$ cat src/rtl/z16_dmem_arbiter_if.sv
// Bundle of the two requester ports and the data memory port of the Z16 data memory arbiter.
interface z16_dmem_arbiter_if #(
    parameter int P_AW = 16,
    parameter int P_DW = 16
);
    logic            i_req0;
    logic            i_req1;
    logic            i_we0;
    logic            i_we1;
    logic [P_AW-1:0] i_addr0;
    logic [P_AW-1:0] i_addr1;
    logic [P_DW-1:0] i_wdata0;
    logic [P_DW-1:0] i_wdata1;
    logic            o_gnt0;
    logic            o_gnt1;
    logic            o_rvalid0;
    logic            o_rvalid1;
    logic [P_DW-1:0] o_rdata0;
    logic [P_DW-1:0] o_rdata1;
    logic [P_AW-1:0] o_mem_addr;
    logic            o_mem_wen;
    logic [P_DW-1:0] o_mem_wdata;
    logic [P_DW-1:0] i_mem_rdata;

    modport slave (
        input  i_req0, i_req1, i_we0, i_we1, i_addr0, i_addr1, i_wdata0, i_wdata1,
        input  i_mem_rdata,
        output o_gnt0, o_gnt1, o_rvalid0, o_rvalid1, o_rdata0, o_rdata1,
        output o_mem_addr, o_mem_wen, o_mem_wdata
    );

    modport master (
        output i_req0, i_req1, i_we0, i_we1, i_addr0, i_addr1, i_wdata0, i_wdata1,
        output i_mem_rdata,
        input  o_gnt0, o_gnt1, o_rvalid0, o_rvalid1, o_rdata0, o_rdata1,
        input  o_mem_addr, o_mem_wen, o_mem_wdata
    );
endinterface

$ cat src/rtl/z16_dmem_arbiter.sv
// Round-robin arbiter sharing the single-port Z16 data memory between the CPU
// load/store port (0) and the loader/debug port (1).
module z16_dmem_arb_rport #(
    parameter int P_DW = 16
) (
    input  logic            i_clk,
    input  logic            i_rst_n,
    input  logic            ld,
    input  logic [P_DW-1:0] d,
    output logic            rvalid,
    output logic [P_DW-1:0] rdata
);
    always_ff @(posedge i_clk or negedge i_rst_n) begin
        if (!i_rst_n) begin
            rvalid <= 1'b0;
            rdata  <= '0;
        end else begin
            rvalid <= ld;
            if (ld) rdata <= d;
        end
    end
endmodule

module z16_dmem_arbiter #(
    parameter int P_AW      = 16,
    parameter int P_DW      = 16,
    parameter int P_MEM_LAT = 1
) (
    input  logic              i_clk,
    input  logic              i_rst_n,
    z16_dmem_arbiter_if.slave bus
);
    localparam logic [3:0] LAT_M1 = 4'(P_MEM_LAT - 1);

    typedef enum logic {IDLE = 1'b0, ACCESS = 1'b1} state_t;

    state_t          state;
    logic            rr_ptr;
    logic [3:0]      lat_cnt;
    logic            cap_owner;
    logic            cap_we;
    logic [P_AW-1:0] cap_addr;
    logic [P_DW-1:0] cap_wdata;

    logic [1:0]            req, we, gnt, rd_ld, rvalid;
    logic [1:0][P_AW-1:0]  addr;
    logic [1:0][P_DW-1:0]  wdata, rdata;
    logic                  win, last;

    assign req   = {bus.i_req1, bus.i_req0};
    assign we    = {bus.i_we1, bus.i_we0};
    assign addr  = {bus.i_addr1, bus.i_addr0};
    assign wdata = {bus.i_wdata1, bus.i_wdata0};

    // Grant is gated by reset so every output reads 0 while reset is held.
    always_comb begin
        gnt = 2'b00;
        if (state == IDLE && i_rst_n) begin
            if (req[0] && (!req[1] || !rr_ptr)) gnt[0] = 1'b1;
            else if (req[1])                    gnt[1] = 1'b1;
        end
    end

    assign win  = gnt[1];
    assign last = (state == ACCESS) && (lat_cnt == 4'd0);

    always_ff @(posedge i_clk or negedge i_rst_n) begin
        if (!i_rst_n) begin
            state     <= IDLE;
            rr_ptr    <= 1'b0;
            lat_cnt   <= 4'd0;
            cap_owner <= 1'b0;
            cap_we    <= 1'b0;
            cap_addr  <= '0;
            cap_wdata <= '0;
        end else begin
            case (state)
                IDLE: begin
                    if (|gnt) begin
                        cap_owner <= win;
                        cap_we    <= we[win];
                        cap_addr  <= addr[win];
                        cap_wdata <= wdata[win];
                        rr_ptr    <= ~win;
                        lat_cnt   <= LAT_M1;
                        state     <= ACCESS;
                    end
                end
                ACCESS: begin
                    if (lat_cnt != 4'd0) lat_cnt <= lat_cnt - 4'd1;
                    else                 state   <= IDLE;
                end
                default: state <= IDLE;
            endcase
        end
    end

    // Read data is sampled on the final access cycle and presented one cycle later.
    assign rd_ld = (last && !cap_we) ? (cap_owner ? 2'b10 : 2'b01) : 2'b00;

    for (genvar g = 0; g < 2; g++) begin : g_port
        z16_dmem_arb_rport #(.P_DW(P_DW)) u_rport (
            .i_clk   (i_clk),
            .i_rst_n (i_rst_n),
            .ld      (rd_ld[g]),
            .d       (bus.i_mem_rdata),
            .rvalid  (rvalid[g]),
            .rdata   (rdata[g])
        );
    end

    assign bus.o_gnt0      = gnt[0];
    assign bus.o_gnt1      = gnt[1];
    assign bus.o_rvalid0   = rvalid[0];
    assign bus.o_rvalid1   = rvalid[1];
    assign bus.o_rdata0    = rdata[0];
    assign bus.o_rdata1    = rdata[1];
    assign bus.o_mem_addr  = (state == ACCESS) ? cap_addr  : '0;
    assign bus.o_mem_wdata = (state == ACCESS) ? cap_wdata : '0;
    assign bus.o_mem_wen   = last && cap_we;
endmodule
$ cat src/flat_wrapper.sv
// flat-port wrapper written by rule: the top's interface ports become plain ports
module z16_dmem_arbiter_flat 
#(
    parameter int P_AW      = 16,
    parameter int P_DW      = 16,
    parameter int P_MEM_LAT = 1
)
  (i_clk, i_rst_n, bus_i_req0, bus_i_req1, bus_i_we0, bus_i_we1, bus_i_addr0, bus_i_addr1, bus_i_wdata0, bus_i_wdata1, bus_i_mem_rdata, bus_o_gnt0, bus_o_gnt1, bus_o_rvalid0, bus_o_rvalid1, bus_o_rdata0, bus_o_rdata1, bus_o_mem_addr, bus_o_mem_wen, bus_o_mem_wdata);
  z16_dmem_arbiter_if #(.P_AW(P_AW), .P_DW(P_DW)) bus_i ();
  input  logic i_clk;
  input  logic i_rst_n;
  input wire logic [$bits(bus_i.i_req0)-1:0] bus_i_req0;
  input wire logic [$bits(bus_i.i_req1)-1:0] bus_i_req1;
  input wire logic [$bits(bus_i.i_we0)-1:0] bus_i_we0;
  input wire logic [$bits(bus_i.i_we1)-1:0] bus_i_we1;
  input wire logic [$bits(bus_i.i_addr0)-1:0] bus_i_addr0;
  input wire logic [$bits(bus_i.i_addr1)-1:0] bus_i_addr1;
  input wire logic [$bits(bus_i.i_wdata0)-1:0] bus_i_wdata0;
  input wire logic [$bits(bus_i.i_wdata1)-1:0] bus_i_wdata1;
  input wire logic [$bits(bus_i.i_mem_rdata)-1:0] bus_i_mem_rdata;
  output wire logic [$bits(bus_i.o_gnt0)-1:0] bus_o_gnt0;
  output wire logic [$bits(bus_i.o_gnt1)-1:0] bus_o_gnt1;
  output wire logic [$bits(bus_i.o_rvalid0)-1:0] bus_o_rvalid0;
  output wire logic [$bits(bus_i.o_rvalid1)-1:0] bus_o_rvalid1;
  output wire logic [$bits(bus_i.o_rdata0)-1:0] bus_o_rdata0;
  output wire logic [$bits(bus_i.o_rdata1)-1:0] bus_o_rdata1;
  output wire logic [$bits(bus_i.o_mem_addr)-1:0] bus_o_mem_addr;
  output wire logic [$bits(bus_i.o_mem_wen)-1:0] bus_o_mem_wen;
  output wire logic [$bits(bus_i.o_mem_wdata)-1:0] bus_o_mem_wdata;
  assign bus_i.i_req0 = bus_i_req0;
  assign bus_i.i_req1 = bus_i_req1;
  assign bus_i.i_we0 = bus_i_we0;
  assign bus_i.i_we1 = bus_i_we1;
  assign bus_i.i_addr0 = bus_i_addr0;
  assign bus_i.i_addr1 = bus_i_addr1;
  assign bus_i.i_wdata0 = bus_i_wdata0;
  assign bus_i.i_wdata1 = bus_i_wdata1;
  assign bus_i.i_mem_rdata = bus_i_mem_rdata;
  assign bus_o_gnt0 = bus_i.o_gnt0;
  assign bus_o_gnt1 = bus_i.o_gnt1;
  assign bus_o_rvalid0 = bus_i.o_rvalid0;
  assign bus_o_rvalid1 = bus_i.o_rvalid1;
  assign bus_o_rdata0 = bus_i.o_rdata0;
  assign bus_o_rdata1 = bus_i.o_rdata1;
  assign bus_o_mem_addr = bus_i.o_mem_addr;
  assign bus_o_mem_wen = bus_i.o_mem_wen;
  assign bus_o_mem_wdata = bus_i.o_mem_wdata;
  z16_dmem_arbiter #(.P_AW(P_AW), .P_DW(P_DW), .P_MEM_LAT(P_MEM_LAT)) u_core (.i_clk(i_clk), .i_rst_n(i_rst_n), .bus(bus_i));
endmodule
$ cat config.mk
export PLATFORM = ihp-sg13g2
export DESIGN_NAME = z16_dmem_arbiter_flat
export DESIGN_NICKNAME = d
export VERILOG_FILES = /design/src/rtl/z16_dmem_arbiter_if.sv /design/src/rtl/z16_dmem_arbiter.sv /design/src/flat_wrapper.sv
export SDC_FILE = /design/constraint.sdc
export NUM_CORES = 1
export LEC_CHECK = 0
export BUFFER_PORTS_ARGS = -buffer_cell sg13g2_buf_2
export CORE_MARGIN = 20
export CORE_UTILIZATION = 49
export DETAILED_ROUTE_END_ITERATION = 6
export HOLD_SLACK_MARGIN = 0.03
export PLACE_DENSITY_LB_ADDON = 0.25
export SYNTH_ARGS = -nofsm -noshare
export SYNTH_HDL_FRONTEND = slang
export SYNTH_HIERARCHICAL = 1
export SYNTH_SLANG_ARGS = --single-unit
$ cat constraint.sdc
create_clock -name i_clk -period 1.5 [get_ports i_clk]
set_input_delay 0.3 -clock i_clk [delete_from_list [all_inputs] [get_ports i_clk]]
set_output_delay 0.3 -clock i_clk [all_outputs]
set_load 0.05 [all_outputs]
==> out/results.ini, run 1 <==
[outcome]
status=finished with violations
failed_checks=fanout limit

[job]
max_cap_violations=0

[die]
initial_core_util_pct=51.7
die_area_mm2=0.0229
die_h_um=151
die_w_um=151
n_tap_cell=0
fp-row-count=28
core_mm2=0.0117
boundaryPins=155

[sta]
min_period_ns=1.40
setup_tns_ns=0
final.period_utilization_pct=93.4
finalSetupViolCount=0
drv_fanout=1
rsz0062_at_grt=no
clock_skew_ns=0.00534
worst_pin_slew_ns=0.237
hold_viol=0
max_slew_margin_pct=90.5
maxSlewViolCount=0
fmax_ghz=0.714

[global_routing]
grt_pass1_vias=2905
grt_pass1_wl_um=21100
grt_max_degree=17
antenna_found_initial=0
grt_overflow=0
groute.usage.overall_pct=8.39

[logic_synthesis]
ys_seq_area_share_pct=59.8
syn_area_per_cell_um2=21.0
syn_inst=289
synth_top_area_share_pct=59.8
ys_warn_count=6
synth_nets=375
netlist_area_mm2=0.00607
yosysTopAreaCell=dfrbpq_1
ys_ff_latch=74
ys_types=22
synthTopCellsByArea=dfrbpq_1, nand2_1, mux2_1, a22oi_1, and2_1

[worst_setup_path]
cp_max_fo=8
cp_top_family=buffers and inverters
worst_path_max_delay_cell=dfrbpq_2
r2r_cells=6
crit_type=reg2out
critPathBufInv=3
r2r-start=u_core/lat_cnt[2]
startpoint_type=flip-flop
required_ns=1.20
max_stage_delay_ns=0.22
crit_path_end_kind=output port
crit_arrival_ns=1.10
cp_cell_sequence=buf_4 > buf_1 > and2_1 > buf_2
r2r_slack_ns=0.21
path_depth=4
reg2reg_to=u_core/g_port[1].u_rport/rdata[8]

[routing]
viasPerCell=5.46
drt_iter0_markers=123
detail_route.wl_per_cell_um=28.2
ant_nets=0
wirelength_um=13900
dr_total_vias=2685
dr.pass1.iters=4
drc=0

[clocking]
cts_setup_buffers=0
root_buffer=buf_4
cts_buffer_depth=2
cts.sinks=74
holdBufCountCts=0
h-tree-depth=4
cts_made_buffers=17
cts_tree=done
cts.reportedPaths.clkPinSlew_ns=0.03
insertion_delay_ns=0.33

[placement]
globalplace.congestion=0.575
dp_hpwl_um=11600
io_buffers=154

[worst_hold_path]
worstHoldStart=bus_i_wdata1[4]
min_to=u_core/cap_wdata[4]
hold-path-cell-count=3
hold_path_class=in2reg

[cells_and_area]
nets=574
diodes=0
drive_above_1_share_pct=39.6
syn_to_final_growth_pct=29.7

[pwr]
total_power_w=0.00875
p_leak_nw=295
powerDensity_mw_per_mm2=1110
vdd_drop_max_mv=16.0

==> per-layer routing <==
layer   GRT usage (%)  wire (µm)  part of all wire, %  vias up
Metal4          0.119        273                  2.0        0
Metal5              0          0                    0        -
Metal3           11.9       5460                   39       39
Metal1              -          -                    -     1450
Metal2           22.9       8140                   59     1196
==> tightest hold or removal path, delay by kind of cell <==
kind	cells	cell delay, ns
buf+inv	1	0.06
simple gates	2	0.07
==> synthesized netlist by cell type (all sizes together) <==
| cell type | count |
|---|---|
| dfrbpq | 74 |
| nand2 | 69 |
| a22oi | 34 |
| and2 | 34 |
| mux2 | 33 |
| buf | 18 |
| a21oi | 4 |
| o21ai | 4 |
| inv | 3 |
| nand3b | 3 |
| nor2 | 3 |
| nor3 | 3 |
| nor2b | 2 |
| or2 | 2 |
| and3 | 1 |
| nand2b | 1 |
| nand3 | 1 |
==> cells in the final DEF, fill, tap and decap left out <==
cell type and count:
a21oi_1 2, a21oi_2 2, a22oi_1 34, and2_1 34, and3_1 1, buf_1 36
buf_2 158, buf_4 4, buf_8 17, dfrbpq_1 73, dfrbpq_2 1, inv_1 9
mux2_1 21, mux2_2 12, nand2_1 69, nand2b_1 1, nand3_1 1, nand3b_1 3
nor2_1 2, nor2_2 1, nor2b_1 2, nor3_1 3, o21ai_1 4, or2_1 2
==> state kept, by name, indices dropped and copies added (netlist names) <==
register and count:
u_core/g_port.u_rport/rdata 32, u_core/lat_cnt 4, u_core/cap_we 1, u_core/rr_ptr 1, u_core/g_port.u_rport/rvalid 2, u_core/state 1
u_core/cap_owner 1, u_core/cap_addr 16, u_core/cap_wdata 16
==> power breakdown <==
group          switching (W)  internal [W]  total (W)
clock               0.000509      0.000814    0.00132
sequential          0.000315       0.00392    0.00423
combinational        0.00203       0.00117    0.00320
==> cell families after synthesis <==
group                  synth area share [%]
AO/OA/AOI/OAI                          7.46
AND/OR/NAND/NOR                        15.9
buffers and inverters                  6.67
multiplexers                           10.2
flip-flops                             59.8
==> cell type report <==
type	count	area (µm²)
fillers	589	3860
flip-flops and latches	74	3630
multi-input cells	194	2040
repair buffers	198	1760
clock buffers	17	392
clock inverters	6	32.7
inverters	3	16.3
==> per-stage QoR <==
stage | instance area [µm²] | std cells | hold WS, ns | utilization [%] | worst slack (ns)
6_report | 7870 | 492 | 0.128 | 67.1 | 0.0996
5_1_grt | 7870 | 492 | 0.0995 | 67.1 | 0.000820
4_1_cts | 7860 | 492 | 0.115 | 67.0 | 0.00605
3_5_place_dp | 7430 | 469 | 0.296 | 63.3 | 0.231
3_3_place_gp | 7430 | 469 | 0.299 | 63.3 | 0.241
2_1_floorplan | 6070 | 289 | 0.278 | - | 0.343
==> repair_timing <==
item | 4_1_cts | 5_1_grt
cloned | 0 | 0
endpoints found under the hold margin | 0 | 0
resized for setup | 3 | 3
endpoints found under the setup margin | 9 | 19
==> how the worst max path moves through the flow <==
stage                                         endpoint  slack [ns]         startpoint
finish                             bus_o_mem_wdata[10]         0.1       u_core/state
global route                         bus_o_mem_addr[1]      0.0008       u_core/state
CTS                                      bus_o_mem_wen       0.006       u_core/state
detailed placement  u_core/g_port[0].u_rport/rdata[15]        0.23  u_core/lat_cnt[2]
global placement    u_core/g_port[0].u_rport/rdata[15]        0.24  u_core/lat_cnt[0]
floorplan           u_core/g_port[0].u_rport/rdata[10]        0.34       u_core/state
Note: power is estimated with default switching activity, not from simulation.
==> run 2: changes to the inputs <==
Settings changed: ABC_AREA from default to 1, CORE_UTILIZATION 49 to 50, SYNTH_HIERARCHICAL 1 to default.
==> out/results.ini, run 2 <==
[cells_and_area]
syn_to_final_growth_pct=32.7
nets=722
seq_area_mm2=0.00363
largest_register_ffs=32
fin_area_mm2=0.00843
utilization_pct=68.5
top_regs=u_core.g_port.u_rport.rdata x32, u_core.cap_addr x16, u_core.cap_wdata x16
drive_above_1_share_pct=29.1
final_cell_mix=nand2_1, buf_2, nand3_1, dfrbpq_1
nFillCells=652
final_common_cell=nand2_1
multiInputGateArea_mm2=0.00233
diodes=0
top_register=u_core.g_port.u_rport.rdata

[logic_synthesis]
yosysMostFrequentCell=nand2_1
synth_top_area_share_pct=57.0
ys_types=18
yosys.area_share.simple_pct=35.5
yosysTopAreaCell=dfrbpq_1
synth_compound_area_share_pct=0.771
ys_ff_latch=74
syn_inst=432
ys_seq_area_share_pct=57.0
synth_xor_area_share_pct=0.228
netlist_area_mm2=0.00636
synth_nets=518
synthTopCellsByArea=dfrbpq_1, nand2_1, nand3_1, inv_1, buf_1
syn_area_per_cell_um2=14.7
synthMuxAreaShare_pct=0
ys_top_cells_by_count=nand2_1, nand3_1, dfrbpq_1, inv_1, buf_1
ys_warn_count=1
synth_comb_area_leader=simple AND/OR/NAND/NOR gates
ys.flop_type=dfrbpq_1

[pwr]
p_int_w=0.00579
vdd_drop_max_mv=17.2
switching_power_w=0.00327
pwr-share-clk_pct=14.7
power_frac_comb_pct=38.1
seqPwrFrac_pct=47.2
total_power_w=0.00906
switching_share_pct=36.1
p_leak_nw=288
powerDensity_mw_per_mm2=1070

[sta]
fin_ws_ns=0.0717
final.period_utilization_pct=95.2
min_period_ns=1.43
worst_pin_slew_ns=0.327
setup_tns_ns=0
clock_skew_ns=0.00471
maxSlewViolCount=0
max_slew_margin_pct=87.0
fmax_ghz=0.700
finalSetupViolCount=0
drv_fanout=1
hold_viol=0

[die]
die_area_mm2=0.0233
die_w_um=153
core_mm2=0.0123
fp-row-count=29
die_h_um=153
initial_core_util_pct=51.6
boundaryPins=155
n_tap_cell=0

[clocking]
insertion_delay_ns=0.34
h-tree-depth=4
cts_made_buffers=17
cts.sinks=74
cts_buffer_depth=2
holdBufCountCts=0
cts_tree=done
root_buffer=buf_4
cts.reportedPaths.clkPinSlew_ns=0.03

[global_routing]
grt_pass1_vias=3568
groute.usage.overall_pct=8.79
grt_overflow=0
grt_pass1_wl_um=23000
antenna_found_initial=0
grt_max_degree=17

[worst_setup_path]
startpoint_type=flip-flop
crit_type=reg2out
required_ns=1.20
cp_max_fo=5
crit_arrival_ns=1.13
crit_path_end_kind=output port

[outcome]
status=finished with violations
failed_checks=fanout limit

[routing]
detail_route.wl_per_cell_um=23.2
drc=0
wl_metal4_um=316
wirelength_um=14900
dr.pass1.iters=4
ant_nets=0
viasPerCell=5.24
wl_metal3_um=7140
top_layer_used=Metal4
wl_metal2_um=7410
dr_total_vias=3355
drt_iter0_markers=144

[placement]
io_buffers=154
globalplace.congestion=0.606
dp_hpwl_um=12300
place_ws_ns=0.114
place_area_mm2=0.00797

[worst_hold_path]
hold_path_class=in2reg

[job]
max_cap_violations=0

## run 2: cell count changes after synthesis, sizes merged, moves of 6 or more
cell / change
buf: +6
mux2: -33
a22oi: -34
nand3: +82
and2: -34
nand2: +126
inv: +38
## run 2: cells by family after synthesis
family,count (synthesis)
AO/OA/AOI/OAI,5
XOR/XNOR,1
buffers and inverters,65
AND/OR/NAND/NOR,287
flip-flops,74
## run 2: path summary, 6_finish.rpt
kind                               startpoint                                end  slack, ns  cells past startpoint
setup / recovery                 u_core.state                         bus_o_gnt1       0.07                      5
hold / removal             bus_i_mem_rdata[4]  u_core.g_port[0].u_rport.rdata[4]       0.14                      3
setup reg to reg            u_core.lat_cnt[0]  u_core.g_port[1].u_rport.rdata[6]       0.27                      7
hold reg to reg             u_core.lat_cnt[3]                  u_core.lat_cnt[3]       0.28                      2
max in group asynchronous             i_rst_n  u_core.g_port[0].u_rport.rdata[4]       0.45                      5
min in group asynchronous             i_rst_n                 u_core.cap_addr[6]       0.32                      2
## run 2: timing repair
item | 4_1_cts | 5_1_grt
endpoints found under the setup margin | 8 | 24
setup buffers | 0 | 1
gates resized for setup | 2 | 10
pin swaps | 0 | 1
## run 2: worst max-delay path, stage by stage (launching register included)
cell,delay [ns]
dfrbpq_1,0.23
nor2_2,0.10
nand2_1,0.08
nor2b_1,0.13
buf_2,0.13
buf_4,0.13
## run 2: cell type report
| cell class | count | share of cell area, % |
|---|---|---|
| Clock inverter | 6 | 0.387 |
| Sequential cell | 74 | 43.0 |
| Clock buffer | 17 | 4.65 |
| Multi-Input combinational cell | 293 | 27.6 |
| Timing Repair Buffer | 209 | 21.7 |
| Inverter | 41 | 2.67 |
## run 2: metal layers
metal	global-route usage (%)	vias to the layer above
Metal5	0	-
Metal2	21.3	1482
Metal4	0	0
Metal1	-	1818
Metal3	14.7	55
## run 2: stage by stage
stage | instances | hold WS [ns]
after floorplan | 432 | 0.259
after global placement | 616 | 0.270
after detailed placement | 616 | 0.272
after CTS | 639 | 0.132
after global routing | 640 | 0.125
final | 640 | 0.144
## run 2: power by group through the flow
stage,clock network (W),logic (W),registers [W]
2_1_floorplan,0,0.00165,0.00491
3_3_place_gp,0,0.00339,0.00427
3_5_place_dp,0,0.00345,0.00429
4_1_cts,0.00135,0.00347,0.00428
5_1_grt,0.00143,0.00374,0.00434
6_report,0.00133,0.00345,0.00428
==> run 3: changes to the inputs <==
Settings changed: CTS_BUF_LIST from default to sg13g2_buf_16, SLEW_MARGIN from default to 20.
==> out/results.ini, run 3 (same netlist as run 2, synthesis figures left out) <==
[outcome]
status=finished with violations
failed_checks=fanout limit

[pwr]
powerDensity_mw_per_mm2=1140
seqPwrFrac_pct=42.8
vdd_drop_max_mv=14.7
p_leak_nw=285
pwr-share-clk_pct=22.9
switching_power_w=0.00341
power_frac_comb_pct=34.3
switching_share_pct=34.0
total_power_w=0.0100
p_int_w=0.00660

[cells_and_area]
nFillCells=598
largest_register_ffs=32
syn_to_final_growth_pct=38.0
final_common_cell=nand2_1
final_cell_mix=nand2_1, buf_2, nand3_1, dfrbpq_1, buf_1
nets=721
diodes=0
drive_above_1_share_pct=27.7
multiInputGateArea_mm2=0.00232
seq_area_mm2=0.00363
top_register=u_core.g_port.u_rport.rdata
top_regs=u_core.g_port.u_rport.rdata x32, u_core.cap_addr x16, u_core.cap_wdata x16

[die]
fp-row-count=29
n_tap_cell=0
core_mm2=0.0123
die_h_um=153
die_area_mm2=0.0233
die_w_um=153
initial_core_util_pct=51.6
boundaryPins=155

[sta]
finalSetupViolCount=0
setup_tns_ns=0
max_slew_margin_pct=87.1
fin_ws_ns=0.134
drv_fanout=1
fmax_ghz=0.732
worst_pin_slew_ns=0.324
min_period_ns=1.37
clock_skew_ns=0.00753
rsz0062_at_grt=no
maxSlewViolCount=0
final.period_utilization_pct=91.1
hold_viol=0

[worst_setup_path]
startpoint_type=flip-flop
required_ns=1.20
crit_arrival_ns=1.07
cp_cell_sequence=buf_1 > buf_1 > nand2_1 > inv_1 > buf_2
cp_max_fo=8
worst_path_max_delay_cell=dfrbpq_1
crit_path_end_kind=output port
crit_type=reg2out
max_stage_delay_ns=0.22
cp_top_family=buffers and inverters
critPathMostFrequentCell=buf_1
critPathBufInv=4

[worst_hold_path]
hold_path_class=in2reg

[routing]
wirelength_um=15000
dr_total_vias=3361
drt_iter0_markers=192
drc=0
detail_route.wl_per_cell_um=23.5
viasPerCell=5.26
dr.pass1.iters=5
ant_nets=0

[placement]
dp_hpwl_um=12300
io_buffers=154
globalplace.congestion=0.606
place_ws_ns=0.114

[global_routing]
grt_pass1_vias=3572
antenna_found_initial=0
grt_overflow=0
grt_max_degree=17
groute.usage.overall_pct=8.83
grt_pass1_wl_um=23200

[clocking]
cts_buffer_depth=2
h-tree-depth=4
cts_setup_buffers=0
cts_tree=done
cts.reportedPaths.clkPinSlew_ns=0.02
holdBufCountCts=0
cts.sinks=74
insertion_delay_ns=0.21
root_buffer=buf_16
cts_made_buffers=17
cts_resized=0

[job]
max_cap_violations=0

run 3: power by group through the flow:
stage	Sequential [W]	Clock [W]	Combinational, W
after floorplan	0.00491	0	0.00165
after global placement	0.00427	0	0.00339
after detailed placement	0.00429	0	0.00345
after CTS	0.00428	0.00231	0.00347
after global routing	0.00435	0.00238	0.00373
final	0.00428	0.00229	0.00343
run 3: worst register-to-register path: stages, from the launching register on:
cell	delay (ns)
dfrbpq_1	0.21
nor2_1	0.10
nand4_1	0.14
nor2_2	0.21
buf_2	0.16
buf_1	0.14
nand3_1	0.10
nand2_1	0.05
run 3: per-stage QoR:
step	cells	util, %	cell area (µm²)	hold slack (ns)
final	639	71.2	8770	0.271
after global routing	639	71.2	8770	0.258
after CTS	639	71.2	8770	0.256
after detailed placement	616	64.7	7970	0.272
after global placement	616	64.7	7970	0.270
after floorplan	432	-	6360	0.259
run 3: cell type report:
cell class	instances	area share, %
sequential	74	41.3
multi-input combinational	293	26.5
timing repair buffer	208	20.5
clock buffer	17	8.79
inverter	41	2.54
clock inverter	6	0.372
run 3: worst paths after layout:
path | start | end | slack, ns | depth (start not counted)
min | bus_i_mem_rdata[1] | u_core.g_port[1].u_rport.rdata[1] | 0.27 | 3
min reg2reg | u_core.lat_cnt[3] | u_core.lat_cnt[3] | 0.28 | 2
max in group asynchronous | i_rst_n | u_core.g_port[1].u_rport.rdata[12] | 0.34 | 5
max | u_core.state | bus_o_mem_wdata[8] | 0.13 | 5
max reg2reg | u_core.lat_cnt[0] | u_core.g_port[1].u_rport.rdata[6] | 0.28 | 7
min in group asynchronous | i_rst_n | u_core.cap_addr[9] | 0.45 | 2
run 3: routing by layer:
layer / global-route usage [%] / wire, µm
Metal2: 21.3 / 7530
Metal3: 14.7 / 7150
Metal4: 0.175 / 349
Metal5: 0 / 0
